===== config.mk =====
export PLATFORM = asap7
export DESIGN_NAME = dmem_arbiter
export DESIGN_NICKNAME = d
export VERILOG_FILES = /design/src/rtl/dmem_arbiter.sv
export SDC_FILE = /design/constraint.sdc
export NUM_CORES = 1
export LEC_CHECK = 0
export BUFFER_PORTS_ARGS = -buffer_cell BUFx2_ASAP7_75t_R
export CAP_MARGIN = 0
export CORE_MARGIN = 1.2
export CORE_UTILIZATION = 57
export CORNER = TC
export CTS_CLUSTER_DIAMETER = 50
export DETAILED_ROUTE_END_ITERATION = 7
export GPL_ROUTABILITY_DRIVEN = 1
export HOLD_SLACK_MARGIN = 3.0
export MAX_ROUTING_LAYER = M5
export PLACE_DENSITY = 0.94
export RECOVER_POWER = 50
export SYNTH_ARGS = -nofsm -noshare
export SYNTH_HDL_FRONTEND = slang
export SYNTH_SLANG_ARGS = --single-unit

===== constraint.sdc =====
# times in ps, capacitances in fF
create_clock -name clk -period 390 [get_ports clk]
set_input_delay 78 -clock clk [delete_from_list [all_inputs] [get_ports clk]]
set_output_delay 78 -clock clk [all_outputs]
set_load 0.5 [all_outputs]

===== src/rtl/dmem_arbiter.sv =====
`default_nettype none
// ============================================================================
// dmem_arbiter : shares the single-port data memory between the pipeline MEM
//                stage and a debug/loader host, sequencing IDLE->ACCESS->RESP.
// Revision     : 1.0
// ============================================================================
module dmem_arbiter #(
  parameter int ADDR_W       = 8,
  parameter int DATA_W       = 8,
  parameter int MEM_LATENCY  = 2,
  parameter int STARVE_LIMIT = 4
) (
  input  logic              clk,
  input  logic              reset,
  input  logic              pipe_req,
  input  logic              pipe_we,
  input  logic [ADDR_W-1:0] pipe_addr,
  input  logic [DATA_W-1:0] pipe_wdata,
  output logic [DATA_W-1:0] pipe_rdata,
  output logic              pipe_stall,
  input  logic              dbg_req,
  input  logic              dbg_we,
  input  logic [ADDR_W-1:0] dbg_addr,
  input  logic [DATA_W-1:0] dbg_wdata,
  output logic [DATA_W-1:0] dbg_rdata,
  output logic              dbg_ack,
  output logic              mem_en,
  output logic              mem_we,
  output logic [ADDR_W-1:0] mem_addr,
  output logic [DATA_W-1:0] mem_wdata,
  input  logic [DATA_W-1:0] mem_rdata
);

  typedef enum logic [1:0] {
    IDLE   = 2'd0,
    ACCESS = 2'd1,
    RESP   = 2'd2
  } state_t;

  localparam logic [2:0] LAT_LAST   = 3'(MEM_LATENCY - 1);
  localparam logic [3:0] STARVE_MAX = 4'(STARVE_LIMIT);
  localparam logic       OWN_PIPE   = 1'b0;
  localparam logic       OWN_DBG    = 1'b1;

  state_t            state_q, state_d;
  logic              owner_q, owner_d;
  logic [2:0]        lat_q, lat_d;
  logic [3:0]        starve_q, starve_d;
  logic              we_q, we_d;
  logic [ADDR_W-1:0] addr_q, addr_d;
  logic [DATA_W-1:0] wdata_q, wdata_d;
  logic [DATA_W-1:0] pipe_rdata_q, pipe_rdata_d;
  logic [DATA_W-1:0] dbg_rdata_q, dbg_rdata_d;
  logic              grant_pipe, grant_dbg;

  always_ff @(posedge clk or negedge reset) begin
    if (!reset) begin
      state_q      <= IDLE;
      owner_q      <= OWN_PIPE;
      lat_q        <= '0;
      starve_q     <= '0;
      we_q         <= 1'b0;
      addr_q       <= '0;
      wdata_q      <= '0;
      pipe_rdata_q <= '0;
      dbg_rdata_q  <= '0;
    end else begin
      state_q      <= state_d;
      owner_q      <= owner_d;
      lat_q        <= lat_d;
      starve_q     <= starve_d;
      we_q         <= we_d;
      addr_q       <= addr_d;
      wdata_q      <= wdata_d;
      pipe_rdata_q <= pipe_rdata_d;
      dbg_rdata_q  <= dbg_rdata_d;
    end
  end

  always_comb begin
    state_d      = state_q;
    owner_d      = owner_q;
    lat_d        = lat_q;
    starve_d     = starve_q;
    we_d         = we_q;
    addr_d       = addr_q;
    wdata_d      = wdata_q;
    pipe_rdata_d = pipe_rdata_q;
    dbg_rdata_d  = dbg_rdata_q;
    grant_pipe   = 1'b0;
    grant_dbg    = 1'b0;

    case (state_q)
      IDLE: begin
        // Pipeline has priority until the host has been passed over STARVE_LIMIT times.
        grant_dbg  = dbg_req & (~pipe_req | (starve_q == STARVE_MAX));
        grant_pipe = pipe_req & ~grant_dbg;
        if (grant_dbg) begin
          owner_d  = OWN_DBG;
          we_d     = dbg_we;
          addr_d   = dbg_addr;
          wdata_d  = dbg_wdata;
          starve_d = '0;
        end else if (grant_pipe) begin
          owner_d = OWN_PIPE;
          we_d    = pipe_we;
          addr_d  = pipe_addr;
          wdata_d = pipe_wdata;
          if (dbg_req && (starve_q != STARVE_MAX)) begin
            starve_d = starve_q + 4'd1;
          end else if (!dbg_req) begin
            starve_d = '0;
          end
        end else if (!dbg_req) begin
          starve_d = '0;
        end
        if (grant_pipe || grant_dbg) begin
          state_d = ACCESS;
          lat_d   = '0;
        end
      end
      ACCESS: begin
        if (lat_q == LAT_LAST) begin
          state_d = RESP;
          lat_d   = '0;
          if (!we_q) begin
            if (owner_q == OWN_DBG) begin
              dbg_rdata_d = mem_rdata;
            end else begin
              pipe_rdata_d = mem_rdata;
            end
          end
        end else begin
          lat_d = lat_q + 3'd1;
        end
      end
      RESP: begin
        state_d = IDLE;
      end
      default: begin
        state_d = IDLE;
      end
    endcase
  end

  assign mem_en     = (state_q == ACCESS);
  assign mem_we     = mem_en & we_q;
  assign mem_addr   = addr_q;
  assign mem_wdata  = wdata_q;
  assign pipe_rdata = pipe_rdata_q;
  assign dbg_rdata  = dbg_rdata_q;
  assign dbg_ack    = (state_q == RESP) & (owner_q == OWN_DBG);
  // Released only in the pipeline's own RESP cycle; a flushed request never stalls.
  assign pipe_stall = pipe_req & ~((state_q == RESP) & (owner_q == OWN_PIPE));

endmodule
`default_nettype wire


Word level (Yosys, flattened, before mapping)
Index checks and enable logic that the tools add are counted.
{ "totals": {"romBits": 0, "in_bits": 46, "mem_count": 0, "latch_bits": 0, "ff_bits": 43, "mem_bits_rw": 0} }
{ "op_classes": {"shift": 0, "multipliers": 0, "n_reduce_logical": 10, "n_bitwise": 12, "n_addsub": 2, "mux": 18, "div_mod_pow": 0, "eq_ne": 7, "n_lt_le_gt_ge": 0} }
{ "ops": {"columns": ["op", "count"], "rows": [
  ["8-bit 2-to-1 mux", 4],
  ["4-bit 2-to-1 mux", 4],
  ["4-bit AND reduction", 2],
  ["1-bit AND", 6],
  ["3-bit 2-to-1 mux", 2],
  ["3-bit case mux with 2 select lines", 1],
  ["2-bit AND reduction", 3],
  ["1-bit inverter", 5],
  ["4-bit by 1-bit adder with 4-bit output (second input constant)", 1],
  ["4-bit by 3-bit equality test with 1-bit output (second input constant)", 1],
  ["1-bit 2-to-1 mux", 4],
  ["2-bit 2-to-1 mux", 2],
  ["4-bit by 3-bit != test with 1-bit output (second input constant)", 1],
  ["2-bit case mux with 2 select lines", 1],
  ["2-bit nonzero test", 2],
  ["3-bit by 1-bit adder with 3-bit output (second input constant)", 1],
  ["3-bit by 1-bit equality test with 1-bit output (second input constant)", 1],
  ["2-bit by 1-bit equality test with 1-bit output (second input constant)", 1],
  ["2-bit equality test (second input constant)", 1],
  ["2-bit zero test", 1],
  ["2-bit by 1-bit != test with 1-bit output (second input constant)", 1],
  ["2-bit != test (second input constant)", 1],
  ["1-bit logical AND", 1],
  ["1-bit logical OR", 1],
  ["1-bit bitwise OR", 1]
]} }

Depth between registers and ports, before layout
Gate-level depths: netlist of the first run.
{ "depth": {"depth_word": 8, "mapped_depth": 7, "mapped_depth_nobuf": 5} }

Least setup slack after synthesis of the first run
Ideal clock, no wire load.
{ "synth_timing": {"kind": "register to output", "startpoint": "register owner_q", "endpoint": "output pipe_stall", "stages_incl_launch_ff": 6, "path_buffers": 2, "arrival_time_ps": 183.8, "slack_ps": 128.2, "cell_sequence": "DFFASRHQNx1 BUFx2 INVx1 BUFx2 OR3x1 AND2x2"} }
{ "synth_via": {"elab_chain_len": 4} }
{ "synth_lines": {"columns": ["element", "line", "source"], "rows": [
  ["from (decl)", "46", "logic owner_q, owner_d;"],
  ["from (signal assigned)", "69", "owner_q <= owner_d;"],
  ["1-bit inverter", "154", "assign pipe_stall = pipe_req & ~((state_q == RESP) & (owner_q == OWN_PIPE));"],
  ["1-bit AND", "154", null],
  ["1-bit inverter", "154", null],
  ["1-bit AND", "154", null],
  ["to (decl)", "20", "output logic pipe_stall,"]
]} }
No other way between the ends.

Final worst setup path of the first run
Same ends and word-level chain as after synthesis.

==> results of run 1 <==
through the flow:
step	hold WS [ps]	instance area [um2]	std cells	setup WS [ps]	utilization [%]
2_1_floorplan	56.84	37.19	296	128.2	-
4_1_cts	50.47	43.48	423	22.61	73.45
3_5_place_dp	61.52	42.75	415	89.69	72.22
6_report	49.91	43.46	423	19.57	73.42
3_3_place_gp	60.70	42.75	415	94.81	72.22
5_1_grt	47.87	43.46	423	8.454	73.42
final cells by class:
cell class / count / area, um2 / share of cell area [%]
clock buffers: 7 / 0.6415 / 1.476
well taps: 56 / 1.633 / 3.757
repair buffers: 82 / 5.992 / 13.79
multi-input cells: 146 / 14.96 / 34.42
tie cells: 43 / 1.881 / 4.327
clock inverters: 1 / 0.08748 / 0.2013
flip-flops and latches: 43 / 16.30 / 37.50
inverters: 45 / 1.968 / 4.529
cell families after synthesis:
group,after synthesis
simple gates,97
flops,43
compound gates,49
other cells,1
buf+inv,64
state kept, by name (all words and copies together), names as in the netlist:
name and cells:
dbg_rdata 8, mem_addr 8, mem_wdata 8, pipe_rdata 8
starve_q 4, lat_q 3, state_q 2, owner_q 1
we_q 1
layout by cell type (no fill, tap or decap), drive strengths merged, types with 5 or more instances in the layout:
master	n
AND4	37
BUF	89
INV	46
OR3	21
AO21	19
OA211	18
TIEHI	43
NOR2	5
AND2	20
DFFASRHQN	43
power groups by stage:
stage               clock [W]  combinational, W  sequential [W]
floorplan                   0          0.000301        0.000228
global placement            0          0.000332        0.000241
detailed placement          0          0.000337        0.000242
CTS                 0.0000697          0.000339        0.000238
global route        0.0000729          0.000358        0.000241
finish              0.0000698          0.000338        0.000237
worst paths after layout:
check	start	endpoint	slack (ps)
setup / recovery	owner_q$_DFFE_PN0P_	pipe_stall	20
hold / removal	reset	dbg_rdata[3]$_DFFE_PN0P_	50
setup reg to reg	state_q[0]$_DFFE_PN0P_	pipe_rdata[1]$_DFFE_PN0P_	99
hold reg to reg	lat_q[2]$_DFFE_PN0P_	lat_q[2]$_DFFE_PN0P_	58
max in group asynchronous	reset	mem_addr[7]$_DFFE_PN0P_	300
min in group clk	mem_rdata[3]	dbg_rdata[3]$_DFFE_PN0P_	50
metal layers:
metal / vias to the layer above / wire, um
M6: 0 / 0
M7: - / 0
M1: 1053 / -
M2: 1407 / 266
M3: 228 / 329
M4: 43 / 100
M5: 0 / 36
==> out/results.txt, run 1 <==
status -> complete, no violations
cell taking the most area after synthesis -> DFFASRHQNx1
share of layout cells above drive strength 1 -> 41.69%
combinational share of power -> 52.4%
Setup violations, final -> 0
Int Pwr -> 0.0004020 W
drt via density -> 6.456
Final Skew -> 5.169 ps
Slowest-stage cell, CP -> DFFASRHQNx1
M3 Usage GRT -> 15.82%
GR Util M2 -> 18.55%
Clock Sinks -> 43
top post-synthesis cells by count -> 44 x INVx1, 43 x DFFASRHQNx1, 37 x AND4x1
CP arrival -> 292 ps
sw power -> 0.0002426 W
setup bufs post-CTS -> 0
DRT Wirelength -> 732 um
worst path cell trace -> INVx1 -> OR3x1 -> AND2x2 -> BUFx2
Worst path depth -> 4
Warnings, synthesis -> 1
Initial Util -> 59.73%
antenna viol nets, final -> 0
Pwr Density -> 14,830 nW/um2
Worst Path Buf+Inv -> 2
Seq/Total Area, Yosys -> 46.10%
total iterations of the first detailed-routing run -> 4
number of DRC markers in iteration 0 -> 84
Die Area -> 105.6 um2
area grow syn2layout -> 22.93%
n_diodes -> 0
Chip Height -> 10.28 um
sum of negative setup slack -> 0 ps
area of the core -> 59.19 um2
main combinational cell family by area after synthesis -> simple AND/OR/NAND/NOR gates
largest cells by area after synthesis -> DFFASRHQNx1 46%, AND4x1 11%, OA211x2 5.9%
startpoint types -> flip-flop
Max Fclk -> 2700 MHz
final hold viol count -> 0
Die X -> 10.28 um
Rows -> 28
DR vias -> 2,731
CTS H-Tree Depth -> 2
Final #Nets -> 412
Syn Inst Count -> 254
ys flop type -> DFFASRHQNx1
vias in the first global route -> 2,621
GR peak layer -> M2
VDD IR max -> 4622 uV
GP Congestion -> 0.6451
Fillers -> 296
Routed WL per cell -> 1.730 um
switch share -> 37.63%
Pleak -> 28.93 nW
minimum clock period -> 370.4 ps
number of distinct library cells after synthesis -> 31
Avg Synthesized Cell Area -> 0.1392 um2
Power Total -> 0.0006447 W
clock insertion delay at the later pin of the skew report -> 54 ps
Mapped Area -> 35.36 um2
post-synthesis adder-cell area fraction -> 0%
Crit path max-delay family -> flip-flops
critical path capture point type -> primary output
Worst-Margin Slew -> 184.3 ps
most common cell in the synthesized netlist -> INVx1
hold buffer count at CTS -> 0
Required @ worst endpoint -> 312 ps
CTS tree -> built
first-pass GRT wire length -> 1.208 mm
RSZ-0062 raised after global routing -> no
post-synthesis xor/xnor area fraction -> 0%
pin count of the biggest net entering global routing -> 44
Worst-path clk slew -> 41 ps
clk buf depth -> 2
crit path max fanout -> 12
FFs w/ async S/R, synth -> 100.0%
I/O pins -> 82
max-slew headroom at the worst pin -> 42.41%
CTS Buf Count -> 5
final slew viol count -> 0
R2R cell count -> 4
CP peak stage delay -> 97 ps
Root Buffer -> BUFx2
Total Routing Usage GR -> 11.03%
dpl hpwl -> 556.9 um
M4 Use GR -> 4.427%
Reg power frac -> 36.8%
Compound-Gate Fraction of Synth Area -> 15.42%
post-route DRC violation count -> 0
Final Cycle Share -> 94.98%
Hold Crit Class -> input port to async pin
PostCTS Resize Cnt -> 0
max cap viols -> 0
Simple-Gate Fraction of Synth Area -> 26.89%
top cell type's share of synthesized area -> 46.10%
part of the power in the clock network -> 10.8%
crit path kind -> flip-flop to primary output
input/output buffers -> 81
Remaining Overflow, GRT -> 0
number of synthesized register bits -> 43
Note: power is estimated with default switching activity, not from simulation.
==> run 2, diff against run 1 <==
CORE_ASPECT_RATIO = 0.7   (was default)
==> out/results.txt, run 2 (same netlist as run 1, synthesis figures left out) <==
status -> complete, no violations
Fillers -> 315 (+6.4%)
Final #Nets -> 412 (unchanged)
non-filler cells, final -> 413 (-2.4%)
sw power -> 0.0002469 W (+1.8%)
share of layout cells above drive strength 1 -> 41.69% (unchanged)
final hold viol count -> 0 (unchanged)
commonest non-fill, non-tap cell in the layout -> BUFx2
Remaining Overflow, GRT -> 0 (unchanged)
Initial Util -> 60.94% (+1.2 points)
part of the power in the clock network -> 10.9% (about the same)
n_diodes -> 0 (unchanged)
multi-input combinational cell area -> 14.96 um2 (unchanged)
vias in the first global route -> 2,494 (-4.8%)
clk buf depth -> 2 (unchanged)
CTS Buf Count -> 5 (unchanged)
RSZ-0062 raised after global routing -> no
DRT Wirelength -> 773 um (+5.6%)
first-pass GRT wire length -> 1.193 mm (-1.2%)
placed cells -> 405 (-2.4%)
area of the core -> 58.01 um2 (-2.0%)
sum of negative setup slack -> 0 ps (unchanged)
I/O pins -> 82 (unchanged)
area grow syn2layout -> 22.15%
antenna viol nets, final -> 0 (unchanged)
Required @ worst endpoint -> 312 ps (about the same)
Hold Crit Class -> input port to flip-flop
Util after Layout -> 74.44% (+1.0 points)
PostCTS Resize Cnt -> 0 (unchanged)
max-slew headroom at the worst pin -> 40.88% (-1.5 points)
critical path capture point type -> primary output
number of DRC markers in iteration 0 -> 65 (-23%)
Clock Sinks -> 43 (unchanged)
Int Pwr -> 0.0004012 W (-0.21%)
Total Routing Usage GR -> 11.47% (+0.44 points)
DR vias -> 2,814 (+3.0%)
CTS H-Tree Depth -> 2 (unchanged)
Die X -> 11.81 um (+15%)
wl on M2 -> 258 um (-3.0%)
Chip Height -> 8.989 um (-13%)
M4 wire length -> 97 um (-3.0%)
pin count of the biggest net entering global routing -> 44 (unchanged)
max cap viols -> 0 (unchanged)
setup bufs post-CTS -> 0 (unchanged)
hold buffer count at CTS -> 0 (unchanged)
minimum clock period -> 374.9 ps (+4.444 ps)
Rows -> 23 (-18%)
Pleak -> 28.96 nW (+0.12%)
Final Cycle Share -> 96.12% (+1.1 points)
CTS tree -> built
Routed WL per cell -> 1.872 um (+8.2%)
combinational share of power -> 52.4% (about the same)
total iterations of the first detailed-routing run -> 4 (unchanged)
crit path kind -> flip-flop to primary output
CP arrival -> 297 ps (+4 ps)
Setup violations, final -> 0 (unchanged)
Root Buffer -> BUFx2
Reg power frac -> 36.7% (about the same)
Worst-Margin Slew -> 189.2 ps (+4.898 ps)
Worst-path clk slew -> 42 ps (+2 ps)
drt via density -> 6.814 (+5.5%)
GP Congestion -> 0.6135 (-4.9%)
M3 WL post-DR -> 356 um (+8.2%)
Max Fclk -> 2668 MHz (-1.2%)
Die Area -> 106.2 um2 (+0.58%)
Final Skew -> 7.540 ps (+2.371 ps)
input/output buffers -> 81 (unchanged)
post-route DRC violation count -> 0 (unchanged)
clock insertion delay at the later pin of the skew report -> 57 ps (+3 ps)
VDD IR max -> 7577 uV (+64%)
final slew viol count -> 0 (unchanged)
register area -> 16.30 um2 (unchanged)
most frequent cells in the layout -> 86 x BUFx2, 45 x INVx1, 43 x DFFASRHQNx1, 43 x TIEHIx1, 37 x AND4x1
Pwr Density -> 15,010 nW/um2 (+1.2%)
switch share -> 38.10% (+0.46 points)
crit path max fanout -> 12 (unchanged)
startpoint types -> flip-flop
dpl hpwl -> 590.7 um (+6.1%)
-- run 2: cell types whose count changed in the layout (fill, tap and decap cells not counted), sizes merged --
| cell | previous run | this run |
|---|---|---|
| BUF | 89 | 88 |
| INV | 46 | 47 |
-- run 2: critical path, stage by stage (launching register included) --
cell and delay (ps):
DFFASRHQNx1 98, INVx1 58, OR3x1 44, AND2x2 21, BUFx2 18
-- run 2: layout make-up --
class,count,area share (%)
tap,46,3.106
multi-input combinational,146,34.64
sequential,43,37.74
timing repair buffer,82,13.88
inverter,45,4.558
tie,43,4.355
clock inverter,2,0.4051
clock buffer,6,1.317
-- run 2: power groups by stage --
stage / sequential (W) / clock [W] / combinational (W)
after floorplan: 0.000228 / 0 / 0.000301
after global placement: 0.000241 / 0 / 0.000333
after detailed placement: 0.000242 / 0 / 0.000339
after CTS: 0.000238 / 0.0000710 / 0.000340
after global routing: 0.000241 / 0.0000753 / 0.000358
final: 0.000238 / 0.0000705 / 0.000340
-- run 2: path summary, 6_finish.rpt --
| path | startpoint | end | slack (ps) | cells past startpoint |
|---|---|---|---|---|
| worst max register to register | state_q[0]$_DFFE_PN0P_ | pipe_rdata[0]$_DFFE_PN0P_ | 99 | 4 |
| worst max-delay path | owner_q$_DFFE_PN0P_ | pipe_stall | 15 | 4 |
| worst min register to register | lat_q[2]$_DFFE_PN0P_ | lat_q[2]$_DFFE_PN0P_ | 58 | 1 |
| min in group asynchronous | reset | mem_wdata[3]$_DFFE_PN0P_ | 51 | 1 |
| max in group asynchronous | reset | dbg_rdata[5]$_DFFE_PN0P_ | 299 | 1 |
| worst min-delay path | mem_rdata[5] | pipe_rdata[5]$_DFFE_PN0P_ | 48 | 3 |
-- run 2: routing by layer --
metal | part of all wire [%] | up-vias | track usage, %
M1 | - | 1053 | -
M2 | 33 | 1430 | 19.97
M3 | 46 | 260 | 16.60
M4 | 13 | 71 | 2.870
M5 | 7.9 | 0 | 3.885
M6 | 0 | 0 | -
M7 | 0 | - | -
-- run 2: per-stage QoR --
| stage | hold WS (ps) | total power, W | setup slack, ps | cell area (um2) |
|---|---|---|---|---|
| final | 47.84 | 0.0006481 | 15.12 | 43.19 |
| after global routing | 44.08 | 0.0006743 | 3.911 | 43.19 |
| after CTS | 47.53 | 0.0006488 | 15.85 | 43.20 |
| after detailed placement | 60.50 | 0.0005814 | 85.84 | 42.46 |
| after global placement | 59.47 | 0.0005737 | 90.50 | 42.46 |
| after floorplan | 56.84 | 0.0005285 | 128.2 | 37.19 |
==> run 3, diff against run 2 <==
GPL_TIMING_DRIVEN = 0   (was default)
==> out/results.txt, run 3 (same netlist as run 1, synthesis figures left out) <==
hold buffer count at CTS -> 0 (unchanged)
area of the core -> 58.01 um2 (unchanged)
post-route DRC violation count -> 0 (unchanged)
CTS H-Tree Depth -> 2 (unchanged)
RSZ-0062 raised after global routing -> no
Setup violations, final -> 0 (unchanged)
M3 WL post-DR -> 352 um (-1.1%)
Hold Crit Class -> input port to async pin
clk buf depth -> 2 (unchanged)
Final Cycle Share -> 94.36% (-1.8 points)
critical path capture point type -> primary output
Remaining Overflow, GRT -> 0 (unchanged)
input/output buffers -> 81 (unchanged)
Die Area -> 106.2 um2 (unchanged)
Slowest-stage cell, CP -> DFFASRHQNx1
I/O pins -> 82 (unchanged)
VDD IR max -> 7638 uV (+0.80%)
Rows -> 23 (unchanged)
number of DRC markers in iteration 0 -> 78 (+20%)
Chip Height -> 8.989 um (unchanged)
Root Buffer -> BUFx2
hold slack -> 46.75 ps (-1.089 ps)
combinational share of power -> 58.2% (+5.8 points)
total iterations of the first detailed-routing run -> 4 (unchanged)
DRT Wirelength -> 784 um (+1.4%)
DR vias -> 2,902 (+3.1%)
antenna viol nets, final -> 0 (unchanged)
CP peak stage delay -> 62 ps (-36 ps)
Routed WL per cell -> 1.819 um (-2.8%)
crit path max fanout -> 10 (-2)
CTS Buf Count -> 5 (unchanged)
max-slew headroom at the worst pin -> 41.85% (+0.97 points)
Worst-path clk slew -> 41 ps (about the same)
sw power -> 0.0002571 W (+4.1%)
M4 wire length -> 94 um (-3.1%)
share of layout cells above drive strength 1 -> 44.42% (+2.7 points)
Pwr Density -> 15,170 nW/um2 (+1.1%)
wl on M2 -> 276 um (+7.0%)
Max Fclk -> 2717 MHz (+1.9%)
final hold viol count -> 0 (unchanged)
Reg power frac -> 32.9% (-3.8 points)
part of the power in the clock network -> 8.9% (-2.0 points)
worst path cell trace -> BUFx2 -> INVx1 -> BUFx2 -> OR3x1 -> AND2x2 -> BUFx2
Worst-Margin Slew -> 186.1 ps (-3.103 ps)
most used cell, CP -> BUFx2
crit path kind -> flip-flop to primary output
status -> complete, no violations
commonest non-fill, non-tap cell in the layout -> BUFx2
vias in the first global route -> 2,647 (+6.1%)
Die X -> 11.81 um (unchanged)
area grow syn2layout -> 27.14%
pin count of the biggest net entering global routing -> 44 (unchanged)
GP Congestion -> 0.6264 (+2.1%)
Clock Sinks -> 43 (unchanged)
Total Routing Usage GR -> 11.91% (+0.44 points)
setup bufs post-CTS -> 0 (unchanged)
final slew viol count -> 0 (unchanged)
CTS tree -> built
top layer in use -> M5
Final Skew -> 5.649 ps (-1.891 ps)
Int Pwr -> 0.0004249 W (+5.9%)
n_diodes -> 0 (unchanged)
first-pass GRT wire length -> 1.243 mm (+4.2%)
switch share -> 37.69% (-0.40 points)
sum of negative setup slack -> 0 ps (unchanged)
Initial Util -> 60.94% (unchanged)
minimum clock period -> 368.0 ps (-6.868 ps)
dpl hpwl -> 621.8 um (+5.3%)
clock insertion delay at the later pin of the skew report -> 56 ps (about the same)
max cap viols -> 0 (unchanged)
Pleak -> 31.42 nW (+8.5%)
Required @ worst endpoint -> 312 ps (about the same)
most frequent cells in the layout -> 95 x BUFx2, 45 x INVx1, 43 x DFFASRHQNx1, 43 x TIEHIx1, 37 x AND4x1
drt via density -> 6.733 (-1.2%)
PostCTS Resize Cnt -> 0 (unchanged)
startpoint types -> flip-flop
CP arrival -> 290 ps (-7 ps)
Final #Nets -> 430 (+4.4%)
-- run 3: changes by cell type in the layout (fill, tap and decap cells not counted), sizes merged --
cell | before | now
BUF | 88 | 105
INV | 47 | 48
-- run 3: layer usage --
layer  GRT usage (%)  vias up
M6                 -        0
M4             2.526       72
M2             20.80     1492
M7                 -        -
M3             17.20      249
M1                 -     1089
M5             4.492        0
-- run 3: area by class of cell --
class	count	area, um2
plain buffers	19	1.997
clock buffers	5	0.3645
clock inverters	3	0.2333
fillers	278	13.06
inverters	45	1.968
multi-input cells	146	14.96
flip-flops and latches	43	16.30
well taps	46	1.341
tie cells	43	1.881
repair buffers	81	5.905
-- run 3: per-stage QoR --
stage	cells	utilization [%]	area, um2	power [W]	setup WS (ps)
finish	431	77.48	44.95	0.0006820	21.99
global route	431	77.48	44.95	0.0007101	13.80
floorplan	296	-	37.19	0.0005285	128.2
CTS	431	77.63	45.04	0.0006859	24.87
detailed placement	423	76.60	44.44	0.0006285	96.39
global placement	423	76.60	44.44	0.0006208	97.34
-- run 3: worst paths after layout --
| path | startpoint | end | slack, ps | depth (start not counted) |
|---|---|---|---|---|
| setup / recovery | owner_q$_DFFE_PN0P_ | pipe_stall | 22 | 6 |
| setup reg to reg | state_q[0]$_DFFE_PN0P_ | dbg_rdata[4]$_DFFE_PN0P_ | 114 | 6 |
| max in group asynchronous | reset | mem_addr[0]$_DFFE_PN0P_ | 299 | 1 |
| hold / removal | reset | mem_wdata[0]$_DFFE_PN0P_ | 47 | 1 |
| hold reg to reg | lat_q[2]$_DFFE_PN0P_ | lat_q[2]$_DFFE_PN0P_ | 58 | 1 |
| min in group clk | mem_rdata[7] | pipe_rdata[7]$_DFFE_PN0P_ | 48 | 3 |
-- run 3: power by group through the flow --
stage                     logic, W  clock network [W]  registers, W
after floorplan           0.000301                  0      0.000228
after global placement    0.000392                  0      0.000229
after detailed placement  0.000398                  0      0.000230
after CTS                 0.000400          0.0000609      0.000226
after global routing      0.000418          0.0000646      0.000228
final                     0.000397          0.0000605      0.000224
-- run 3: critical path, delay by kind of cell (launching register included) --
| family | cells | cell delay (ps) |
|---|---|---|
| flops | 1 | 62 |
| buf+inv | 4 | 111 |
| simple gates | 2 | 58 |
